--- src/rtl/pipe_pkg.sv ---
// Shared constants for the fetch/decode front end: NOP encoding, PC step,
// register-field positions and the bubble control value.
package pipe_pkg;
  localparam int unsigned NOP_INSTR   = 0;
  localparam int unsigned PC_INC      = 4;
  localparam int unsigned RS_HI       = 25;
  localparam int unsigned RS_LO       = 21;
  localparam int unsigned RT_HI       = 20;
  localparam int unsigned RT_LO       = 16;
  localparam int unsigned CTRL_BUBBLE = 0;
endpackage

--- src/rtl/pipe_reg.sv ---
// Generic pipeline register: async active-high reset, synchronous clear
// (dominates enable), load on enable, otherwise hold.
module pipe_reg #(
  parameter int W = 32
) (
  input  logic         clk,
  input  logic         reset,
  input  logic         en,
  input  logic         clr,
  input  logic [W-1:0] d,
  output logic [W-1:0] q
);
  always_ff @(posedge clk or posedge reset) begin
    if (reset)    q <= '0;
    else if (clr) q <= '0;
    else if (en)  q <= d;
  end
endmodule

--- src/rtl/fetch_decode_pipe.sv ---
// Pipeline front end: PC, IF/ID and ID/EX registers driven by the hazard unit.
// Optional stall counter and stall_count port exist only with STALL_COUNTER_EN.
module fetch_decode_pipe
  import pipe_pkg::*;
#(
  parameter int PC_W    = 32,
  parameter int INSTR_W = 32,
  parameter int REG_W   = 8,
  parameter int CTRL_W  = 8,
  parameter int CNT_W   = 16
) (
  input  logic               clk,
  input  logic               reset,
  input  logic               pc_write,
  input  logic               ifid_write,
  input  logic               stall_insert,
  input  logic               flush,
  input  logic [PC_W-1:0]    branch_target,
  output logic [PC_W-1:0]    imem_addr,
  input  logic [INSTR_W-1:0] imem_instr,
  input  logic [CTRL_W-1:0]  id_ctrl,
  input  logic               id_mem_read,
  output logic [INSTR_W-1:0] ifid_instr,
  output logic [PC_W-1:0]    ifid_pc,
  output logic [REG_W-1:0]   ifid_rs,
  output logic [REG_W-1:0]   ifid_rt,
  output logic [REG_W-1:0]   idex_rt,
  output logic               idex_mem_read,
  output logic [CTRL_W-1:0]  idex_ctrl,
  output logic               idex_valid
`ifdef STALL_COUNTER_EN
  ,
  output logic [CNT_W-1:0]   stall_count
`endif
);
  typedef struct packed {
    logic [INSTR_W-1:0] instr;
    logic [PC_W-1:0]    pc;
    logic               valid;
  } ifid_t;

  typedef struct packed {
    logic [CTRL_W-1:0] ctrl;
    logic              mem_read;
    logic [REG_W-1:0]  rt;
    logic              valid;
  } idex_t;

  logic [PC_W-1:0] pc_q, pc_d, pc_plus4;
  ifid_t           ifid_q, ifid_d;
  idex_t           idex_q, idex_d;
  logic            idex_bubble;

  assign pc_plus4 = pc_q + PC_W'(PC_INC);
  assign pc_d     = flush ? branch_target : pc_plus4;

  pipe_reg #(.W(PC_W)) u_pc (
    .clk(clk), .reset(reset), .en(flush | pc_write), .clr(1'b0),
    .d(pc_d), .q(pc_q)
  );

  assign ifid_d = '{instr: imem_instr, pc: pc_plus4, valid: 1'b1};

  // Flush clears to all-zero, which is the NOP/invalid encoding.
  pipe_reg #(.W($bits(ifid_t))) u_ifid (
    .clk(clk), .reset(reset), .en(ifid_write), .clr(flush),
    .d(ifid_d), .q(ifid_q)
  );

  assign ifid_rs = REG_W'(ifid_q.instr[RS_HI:RS_LO]);
  assign ifid_rt = REG_W'(ifid_q.instr[RT_HI:RT_LO]);

  assign idex_bubble = flush | stall_insert | ~ifid_q.valid;

  always_comb begin
    idex_d = '{ctrl: id_ctrl, mem_read: id_mem_read, rt: ifid_rt, valid: 1'b1};
    if (idex_bubble)
      idex_d = '{ctrl: CTRL_W'(CTRL_BUBBLE), mem_read: 1'b0, rt: '0, valid: 1'b0};
  end

  // ID/EX reloads every cycle; a hazard or empty decode stage feeds a bubble.
  pipe_reg #(.W($bits(idex_t))) u_idex (
    .clk(clk), .reset(reset), .en(1'b1), .clr(1'b0),
    .d(idex_d), .q(idex_q)
  );

  assign imem_addr     = pc_q;
  assign ifid_instr    = ifid_q.instr;
  assign ifid_pc       = ifid_q.pc;
  assign idex_rt       = idex_q.rt;
  assign idex_mem_read = idex_q.mem_read;
  assign idex_ctrl     = idex_q.ctrl;
  assign idex_valid    = idex_q.valid;

`ifdef STALL_COUNTER_EN
  logic [CNT_W-1:0] stall_cnt;

  always_ff @(posedge clk or posedge reset) begin
    if (reset)                             stall_cnt <= '0;
    else if (stall_insert && ~&stall_cnt)  stall_cnt <= stall_cnt + 1'b1;
  end

  assign stall_count = stall_cnt;
`endif
endmodule

--- config.mk ---
export PLATFORM = asap7
export DESIGN_NAME = fetch_decode_pipe
export DESIGN_NICKNAME = d
export VERILOG_FILES = /design/src/rtl/pipe_pkg.sv /design/src/rtl/pipe_reg.sv /design/src/rtl/fetch_decode_pipe.sv
export SDC_FILE = /design/constraint.sdc
export NUM_CORES = 1
export LEC_CHECK = 0
export BUFFER_PORTS_ARGS = -buffer_cell BUFx2_ASAP7_75t_R
export CORE_MARGIN = 1.5
export CORE_UTILIZATION = 58
export CORNER = TC
export DETAILED_ROUTE_END_ITERATION = 10
export PLACE_DENSITY = 0.86
export SLEW_MARGIN = 20
export SYNTH_ARGS = -nofsm -noshare
export SYNTH_HDL_FRONTEND = slang
export SYNTH_HIERARCHICAL = 1
export SYNTH_MINIMUM_KEEP_SIZE = 0
export SYNTH_SLANG_ARGS = --single-unit
--- constraint.sdc ---
# times in ps, capacitances in fF
create_clock -name clk -period 460 [get_ports clk]
set_input_delay 46 -clock clk [delete_from_list [all_inputs] [get_ports clk]]
set_output_delay 46 -clock clk [all_outputs]
set_load 0.5 [all_outputs]
==> run_results.csv, run 1 <==
group,metric,value,unit
status,outcome,"finished clean",
global_route,grt_max_degree,80,
synthesis,syn-instance-count,841,
power_and_ir_drop,vdd_drop_max,2700,uV
die,fp.dieW,16.8,um
worst_setup_path,crit_type,"reg2reg",
clocking,postCtsSetupRepairBufs,0,
clocking,clk_path_buf_depth,2,
die,start_util,0.594,
timing,tns,0,ps
placement,portBuffers,202,
power_and_ir_drop,leakage,0.103,uW
min_path,min_path_cells,4,
clocking,cts-buffers-inserted,17,
final_layout,antenna_cells,0,
die,core,185,um2
worst_setup_path,worst_setup_path_start_kind,"flop",
power_and_ir_drop,total_power,684,uW
detailed_routing,remaining_drc_errors,0,
worst_setup_path,crit_path_max_fanout,13,
clocking,htreeDepth,4,
worst_setup_path,crit_arrival,391,ps
detailed_routing,wl,2430,um
detailed_routing,first_iter_violations,213,
detailed_routing,detail-route-antenna-nets,0,
timing,fmax,3030,MHz
die,die_area,281,um2
detailed_routing,drt_pass1_iterations,3,
timing,fin_skew,5.78,ps
synthesis,avgSynthCellArea,0.131,um2
global_route,grtUsageTotal,0.104,
synthesis,ys_seq_area_frac,0.396,
timing,final.min_clock_period,330,ps
global_route,grt_pass1_vias,7456,
placement,dp_hpwl,1800,um
timing,period_share,0.717,
final_layout,drive_gt1_frac,0.427,
clocking,cts_tree,"done",
global_route,overflow,0,
detailed_routing,vias_per_cell,6.31,
synthesis,yosysWarnings,35,
final_layout,finish.utilization,0.727,
synthesis,ys_ff_latch,115,
worst_setup_path,endpoint_kind,"flop",
clocking,cts_sinks,115,
worst_setup_path,rr_worst_depth,7,
worst_setup_path,cp.required,522,ps
placement,gp_congestion,0.558,
final_layout,synthToLayoutAreaGrowth,22.3,%
placement,place_area,127,um2
global_route,grt_first_pass_wirelength,3840,um
die,rows,50,
timing,setup_viol_count_final,0,
timing,hold_viol,0,
die,die_h,16.8,um
die,io_pins,209,
timing,slew-limit-headroom,0.322,
final_layout,nFillCells,945,
synthesis,syn_area,110,um2
timing,worst_pin_slew,217,ps
power_and_ir_drop,cellPowerDensity,5080,mW/mm2
clocking,clock_latency,83,ps
timing,slew_viol_final,0,
final_layout,nets,1241,
final_layout,fin_area,135,um2
clocking,clockRootBuffer,"BUFx4",
synthesis,ys_types,25,
clocking,clk_pin_slew,15,ps
min_path,hold_path.class,"in2reg",
run,cap_violations,0,
timing,rsz0062_at_grt,"false",
detailed_routing,routedWlPerCell,1.91,um
detailed_routing,vias,8040,
==> cell families (layout without fill, tap and decap cells) <==
logic type,after synthesis,in the layout,synth area share
flops,115,115,0.396
xor+xnor,23,23,0.0335
simple gates,347,347,0.282
other cells,5,128,0.00199
buf+inv,196,407,0.118
compound gates,155,155,0.168
==> final cells by class <==
type,count,area [um2],area share
Clock inverter,13,1.62,0.0120
Timing Repair Buffer,244,18.1,0.135
Tap cell,100,2.92,0.0217
Sequential cell,115,43.6,0.324
Multi-Input combinational cell,525,53.2,0.396
Inverter,131,5.74,0.0427
Clock buffer,19,3.75,0.0278
Tie cell,128,5.60,0.0416
==> registers in the layout, summed over array words and instances, names as in the netlist <==
signal and cells:
u_idex/q 18, u_ifid/q 65, u_pc/q 32
==> worst paths after layout <==
check                                           end                     start  slack, ps
max                          u_pc/q[30]$_DFFE_PP0P_     u_pc/q[2]$_DFFE_PP0P_        130
min                        u_ifid/q[64]$_DFFE_PP0P_            imem_instr[31]          3
max reg2reg                  u_pc/q[30]$_DFFE_PP0P_     u_pc/q[2]$_DFFE_PP0P_        130
min reg2reg                u_ifid/q[61]$_DFFE_PP0P_  u_ifid/q[61]$_DFFE_PP0P_         72
max in group asynchronous  u_ifid/q[63]$_DFFE_PP0P_                     reset        322
min in group asynchronous   u_idex/q[8]$_DFFE_PP0P_                     reset          3
==> where the power goes <==
group,switching (uW),internal [uW],total (uW)
clock,142,182,325
sequential,7.64,202,210
combinational,84.2,65.0,149
total,234,449,684
==> timing repair <==
item	4_1_cts	5_1_grt
hold buffers	32	2
hold endpoints to repair	32	2
gates resized for setup	0	0
==> critical path, cell delays in order (launching register included) <==
cell	delay (ps)
DFFASRHQNx1	60
INVx1	31
AND4x2	65
AND3x1	58
AND3x1	39
OA31x2	29
NAND2x1	11
AOI21x1	14
==> cells in the final DEF (no fill, tap or decap), drive strengths merged <==
master	Yosys	final
OA21	16	16
AND3	19	19
AND2	29	29
AO221	6	6
BUF	65	263
INV	131	142
AND4	20	20
CKINVDC	0	2
TIEHI	4	117
XNOR2	8	8
AND5	8	8
OA31	6	6
AO21	4	4
OR2	144	144
DFFASRHQN	115	115
NAND2	125	125
XOR2	15	15
TIELO	1	11
AOI21	123	123
NOR2	2	2
==> per-stage QoR <==
step / setup slack, ps / hold slack (ps) / instances
after CTS: 133 / 0.299 / 1273
after global routing: 120 / 0.0122 / 1275
after global placement: 139 / 70.8 / 1209
after floorplan: 162 / 52.8 / 964
after detailed placement: 133 / 71.5 / 1209
final: 130 / 2.64 / 1275
==> cells in the mapped netlist <==
cell type,n,share of area
AND2x2,29,0.023
AND5x1,8,0.0085
BUFx4f,4,0.0042
BUFx12f,6,0.014
OR2x2,142,0.11
AO21x1,4,0.0032
NOR2x1,2,0.0016
OA31x2,6,0.012
XNOR2x2,8,0.012
BUFx2,29,0.019
NAND2x1,125,0.099
AND4x1,13,0.012
OR2x4,2,0.0021
BUFx6f,14,0.019
AO221x1,6,0.0080
INVx1,131,0.052
TIEHIx1,4,0.0016
BUFx3,12,0.0095
AOI21x1,123,0.13
XOR2x2,15,0.022
AND4x2,7,0.0074
DFFASRHQNx1,115,0.40
TIELOx1,1,0.00040
AND3x1,19,0.015
OA21x2,16,0.015
==> metal layers <==
metal  up-vias  GRT usage  wire (um)
M6           0          0          0
M7           -          0          0
M2        4247      0.241        874
M3         574      0.205       1160
M4         116     0.0361        298
M1        3103          -          -
M5           0     0.0285        100
Power figures use the tool's default switching activity.
==> inputs of run 2 (changes only) <==
Settings changed: CORE_UTILIZATION 58 to 55, PLACE_DENSITY 0.86 to 0.82.
Clock period 460 ps to 325 ps, I/O delays scaled along.
==> run 2 against run 1 <==
Effect of this change:
- critical path depth did not move
- register-to-register slack lost 120 ps
- utilization shrank 1.2 points
- routed wire length is 4.3% higher
- maximum frequency increased by 4.5%
- hold slack barely moved
- sequential power increased by 41%
- setup slack lost 120 ps
- global-route usage is essentially flat
- clock skew increased by 0.079 ps
- first-iteration DRC count fell by 21%
- critical endpoint is now u_pc/q[26]$_DFFE_PP0P_
- highest routed layer unchanged
==> run_results.csv, run 2 (synthesized netlist as in run 1, its figures left out) <==
group,metric,value,unit
status,outcome,"finished clean",
worst_setup_path,cp_top_family,"simple AND/OR/NAND/NOR gates",
timing,period_share,0.971,
detailed_routing,detail-route-antenna-nets,0,
global_route,grt_first_pass_wirelength,4050,um
final_layout,fin_area,139,um2
placement,place_area,128,um2
clocking,clk_pin_slew,15,ps
placement,gp_congestion,0.541,
die,start_util,0.567,
final_layout,drive_gt1_frac,0.455,
detailed_routing,vias_per_cell,6.34,
detailed_routing,first_iter_violations,168,
clocking,htreeDepth,4,
timing,slew_viol_final,0,
final_layout,final_cell_mix,"283 x BUFx2, 142 x OR2x2, 130 x INVx1",
die,die_area,294,um2
placement,dp_slack,7.74,ps
die,rows,51,
placement,portBuffers,202,
detailed_routing,vias,8468,
detailed_routing,routedWlPerCell,1.90,um
clocking,cts-buffers-inserted,17,
global_route,overflow,0,
timing,worst_pin_slew,221,ps
die,die_h,17.1,um
clocking,cts_sinks,115,
final_layout,final_common_cell,"BUFx2",
clocking,cts_tree,"done",
detailed_routing,wl,2540,um
die,core,194,um2
worst_setup_path,worst_setup_path_start_kind,"flop",
final_layout,largestRegisters,"u_ifid/q: 65 flops, u_pc/q: 32 flops, u_idex/q: 18 flops",
worst_setup_path,cp_slowest_cell,"AND4x2",
final_layout,largest_reg_flops,65,
final_layout,antenna_cells,0,
power_and_ir_drop,cellPowerDensity,7150,mW/mm2
timing,hold_viol,0,
timing,fin_ws,9.30,ps
power_and_ir_drop,leakage,0.108,uW
clocking,clk_path_buf_depth,2,
clocking,clock_latency,83,ps
detailed_routing,drt_pass1_iterations,4,
global_route,grt_max_degree,91,
timing,tns,0,ps
worst_setup_path,crit_type,"reg2reg",
worst_setup_path,critPathMaxStageDelay,61,ps
min_path,hold_path.class,"in2reg",
run,cap_violations,0,
power_and_ir_drop,vdd_drop_max,3730,uV
worst_setup_path,cp.required,388,ps
global_route,grtUsageTotal,0.104,
timing,final.min_clock_period,316,ps
timing,setup_viol_count_final,0,
clocking,clockRootBuffer,"BUFx4",
placement,dp_hpwl,1830,um
worst_setup_path,endpoint_kind,"flop",
die,fp.dieW,17.1,um
final_layout,synthToLayoutAreaGrowth,26.1,%
timing,fin_skew,5.86,ps
timing,fmax,3170,MHz
final_layout,nets,1299,
worst_setup_path,crit_path_max_fanout,13,
final_layout,largest_register,"u_ifid/q",
global_route,grt_pass1_vias,7756,
die,io_pins,209,
worst_setup_path,crit_chain,"INVx1, AND4x2, AND4x2, AND3x1, OA31x2, NAND2x1, AOI21x1",
worst_setup_path,crit_path_frequent_cell,"AND4x2",
timing,rsz0062_at_grt,"false",
timing,slew-limit-headroom,0.310,
detailed_routing,remaining_drc_errors,0,
worst_setup_path,crit_arrival,378,ps
timing,whs,2.64,ps
worst_setup_path,crit_buf_inv,1,
## run 2: area by class of cell
type	count	area, um2
fill	1012	55.3
multi-input combinational	525	53.3
sequential	115	43.6
timing repair buffer	302	22.5
inverter	131	5.74
tie	128	5.60
clock buffer	22	4.23
tap	102	2.97
clock inverter	10	0.860
## run 2: timing repair
action | 4_1_cts | 5_1_grt
hold buffers | 80 | 2
setup buffers | 0 | 0
endpoints found under the setup margin | 0 | 4
hold endpoints to repair | 125 | 2
resized for setup | 0 | 1
## run 2: path summary, 6_finish.rpt
kind / start / endpoint / slack [ps] / depth (start not counted)
max: u_pc/q[4]$_DFFE_PP0P_ / u_pc/q[26]$_DFFE_PP0P_ / 9 / 7
min: branch_target[20] / u_pc/q[20]$_DFFE_PP0P_ / 3 / 4
max reg2reg: u_pc/q[4]$_DFFE_PP0P_ / u_pc/q[26]$_DFFE_PP0P_ / 9 / 7
min reg2reg: u_ifid/q[17]$_DFFE_PP0P_ / u_ifid/q[17]$_DFFE_PP0P_ / 73 / 2
max in group asynchronous: reset / u_ifid/q[0]$_DFFE_PP0P_ / 205 / 5
min in group asynchronous: reset / u_ifid/q[59]$_DFFE_PP0P_ / 16 / 4
## run 2: metrics by stage
| step | cells | util | power [uW] |
|---|---|---|---|
| global placement | 1221 | 0.658 | 507 |
| finish | 1335 | 0.715 | 992 |
| floorplan | 964 | - | 465 |
| global route | 1335 | 0.715 | 1020 |
| CTS | 1333 | 0.714 | 993 |
| detailed placement | 1221 | 0.658 | 509 |
## run 2: report_power, final
part | total [uW] | switching (uW) | internal [uW] | leakage, uW
combinational | 225 | 123 | 102 | 0.0834
sequential | 297 | 11.0 | 286 | 0.0173
clock | 470 | 190 | 280 | 0.00726
## run 2: layer usage
| metal | routed length, um | track usage | part of all wire | up-vias |
|---|---|---|---|---|
| M5 | 104 | 0.0290 | 0.041 | 0 |
| M4 | 297 | 0.0382 | 0.12 | 133 |
| M7 | 0 | 0 | 0 | - |
| M6 | 0 | 0 | 0 | 0 |
| M2 | 912 | 0.237 | 0.36 | 4499 |
| M3 | 1220 | 0.205 | 0.48 | 617 |
| M1 | - | - | - | 3219 |
## run 2: worst min-delay path, delay by kind of cell
family,cells,cell delay [ps]
compound gates,2,37
simple gates,1,13
buf+inv,1,15
==> inputs of run 3 (changes only) <==
Clock period 325 ps to 310 ps, I/O delays scaled along.
==> run 3 against run 2 <==
Effect of this change:
- largest cell class unchanged
- largest power group unchanged
- combinational power is 8% higher
- clock power up 7.4%
- first-iteration DRC count fell by 9.5%
- highest routed layer unchanged
- non-clock buffer count increased by 18
- clock skew grew 0.64 ps
==> run_results.csv, run 3 (synthesized netlist as in run 1, its figures left out) <==
group,metric,value,unit
timing,fin_ws,9.36,ps
detailed_routing,detail-route-antenna-nets,0,
timing,fin_skew,6.50,ps
clocking,cts_tree,"done",
timing,slew-limit-headroom,0.524,
clocking,clock_latency,84,ps
worst_setup_path,r2r_start,"u_pc/q[21]$_DFFE_PP0P_",
final_layout,final_common_cell,"BUFx2",
final_layout,final-seq-area,43.6,um2
clocking,cts_sinks,115,
clocking,clockRootBuffer,"BUFx4",
detailed_routing,vias,8436,
worst_setup_path,rr_worst_depth,7,
final_layout,nets,1317,
placement,dp.cells,1231,
global_route,grt_first_pass_wirelength,4030,um
min_path,min_path_cells,4,
final_layout,finish.utilization,0.726,
die,die_area,294,um2
detailed_routing,dr_wl_m3,1230,um
detailed_routing,first_iter_violations,152,
final_layout,largest_register,"u_ifid/q",
final_layout,final_cell_mix,"291 x BUFx2, 142 x OR2x2, 130 x INVx1",
status,outcome,"finished clean",
final_layout,fin_cells,1353,
worst_setup_path,cp_top_family,"simple AND/OR/NAND/NOR gates",
die,rows,51,
worst_setup_path,cp.required,372,ps
final_layout,largestRegisters,"u_ifid/q: 65 flops, u_pc/q: 32 flops, u_idex/q: 18 flops",
final_layout,nFillCells,1033,
clocking,clk_pin_slew,15,ps
global_route,grt_max_degree,57,
power_and_ir_drop,vdd_drop_max,3980,uV
min_path,whs_endpoint,"u_pc/q[24]$_DFFE_PP0P_",
detailed_routing,wl,2550,um
clocking,postCtsSetupRepairBufs,0,
worst_setup_path,cp_slowest_cell,"DFFASRHQNx1",
run,cap_violations,0,
power_and_ir_drop,cellPowerDensity,7520,mW/mm2
timing,slew_viol_final,0,
clocking,cts-buffers-inserted,17,
worst_setup_path,reg2reg_to,"u_pc/q[30]$_DFFE_PP0P_",
worst_setup_path,crit_chain,"INVx1, AND4x1, AND5x1, AND3x1, OA31x2, NAND2x1, AOI21x1",
die,die_h,17.1,um
die,start_util,0.567,
final_layout,antenna_cells,0,
final_layout,largest_reg_flops,65,
timing,hold_viol,0,
worst_setup_path,crit_buf_inv,1,
detailed_routing,drt_pass1_iterations,4,
placement,gp_congestion,0.532,
timing,final.min_clock_period,301,ps
timing,setup_viol_count_final,0,
timing,tns,0,ps
global_route,grtUsageTotal,0.104,
detailed_routing,m2_length,938,um
worst_setup_path,crit_type,"reg2reg",
worst_setup_path,r2r_setup_slack,9,ps
detailed_routing,routedWlPerCell,1.88,um
final_layout,synthToLayoutAreaGrowth,28.0,%
placement,dp_slack,3.88,ps
worst_setup_path,worst_setup_path_start_kind,"flop",
power_and_ir_drop,leakage,0.111,uW
placement,portBuffers,202,
timing,period_share,0.970,
die,core,194,um2
global_route,grt_pass1_vias,7715,
placement,dp_hpwl,1830,um
final_layout,multi_input_area,53.3,um2
worst_setup_path,critPathMaxStageDelay,61,ps
final_layout,drive_gt1_frac,0.464,
clocking,clk_path_buf_depth,2,
timing,rsz0062_at_grt,"false",
min_path,hold_path.class,"in2reg",
detailed_routing,m4_length,278,um
clocking,htreeDepth,4,
die,io_pins,209,
global_route,overflow,0,
die,fp.dieW,17.1,um
detailed_routing,remaining_drc_errors,0,
worst_setup_path,endpoint_kind,"flop",
min_path,hold_path_startpoint,"branch_target[24]",
worst_setup_path,crit_path_max_fanout,6,
timing,fmax,3330,MHz
timing,worst_pin_slew,152,ps
detailed_routing,vias_per_cell,6.24,
worst_setup_path,crit_arrival,362,ps
## run 3: cell count changes in the layout (fill, tap and decap cells not counted), sizes merged
cell / delta
INV: -1
BUF: +19
## run 3: repair_timing
item / CTS / global route
hold buffers: 88 / 2
gates resized for setup: 0 / 3
endpoints found under the setup margin: 0 / 9
endpoints found under the hold margin: 120 / 2
## run 3: through the flow
step                power, uW  hold WS, ps  instance area (um2)
CTS                      1060         1.89                  141
global route             1090       0.0151                  141
global placement          536         55.7                  129
floorplan                 487         37.8                  115
detailed placement        538         57.3                  129
finish                   1060         3.68                  141
## run 3: routing by layer
layer / global-route usage / vias up / share of wire
M4: 0.0384 / 121 / 0.11
M2: 0.236 / 4482 / 0.37
M7: 0 / - / 0
M6: 0 / 0 / 0
M1: - / 3255 / -
M3: 0.207 / 578 / 0.48
M5: 0.0282 / 0 / 0.038
## run 3: layout make-up
type                       count  area share
clock buffer                  23      0.0315
clock inverter                 9     0.00569
inverter                     131      0.0408
multi-input combinational    525       0.378
sequential                   115       0.309
tap                          102      0.0211
tie                          128      0.0397
timing repair buffer         320       0.173
## run 3: where the power goes
group	internal (uW)	switching [uW]	total (uW)	leakage, uW
combinational	112	130	243	0.0865
clock	306	199	505	0.00751
sequential	300	11.4	311	0.0173
## run 3: how the worst max path moves through the flow
stage	depth (start not counted)	slack (ps)	start	endpoint
global placement	7	9	u_pc/q[6]$_DFFE_PP0P_	u_pc/q[30]$_DFFE_PP0P_
CTS	7	1	u_pc/q[6]$_DFFE_PP0P_	u_pc/q[30]$_DFFE_PP0P_
finish	7	9	u_pc/q[21]$_DFFE_PP0P_	u_pc/q[30]$_DFFE_PP0P_
floorplan	8	12	u_pc/q[2]$_DFFE_PP0P_	u_pc/q[21]$_DFFE_PP0P_
detailed placement	7	4	u_pc/q[6]$_DFFE_PP0P_	u_pc/q[30]$_DFFE_PP0P_
global route	7	3	u_pc/q[24]$_DFFE_PP0P_	u_pc/q[29]$_DFFE_PP0P_
## run 3: worst register-to-register path, stage delays in order, from the launching register on
cell and delay (ps):
DFFASRHQNx1 61, INVx1 28, AND4x1 53, AND5x1 51, AND3x1 32, OA31x2 29, NAND2x1 11, AOI21x1 14
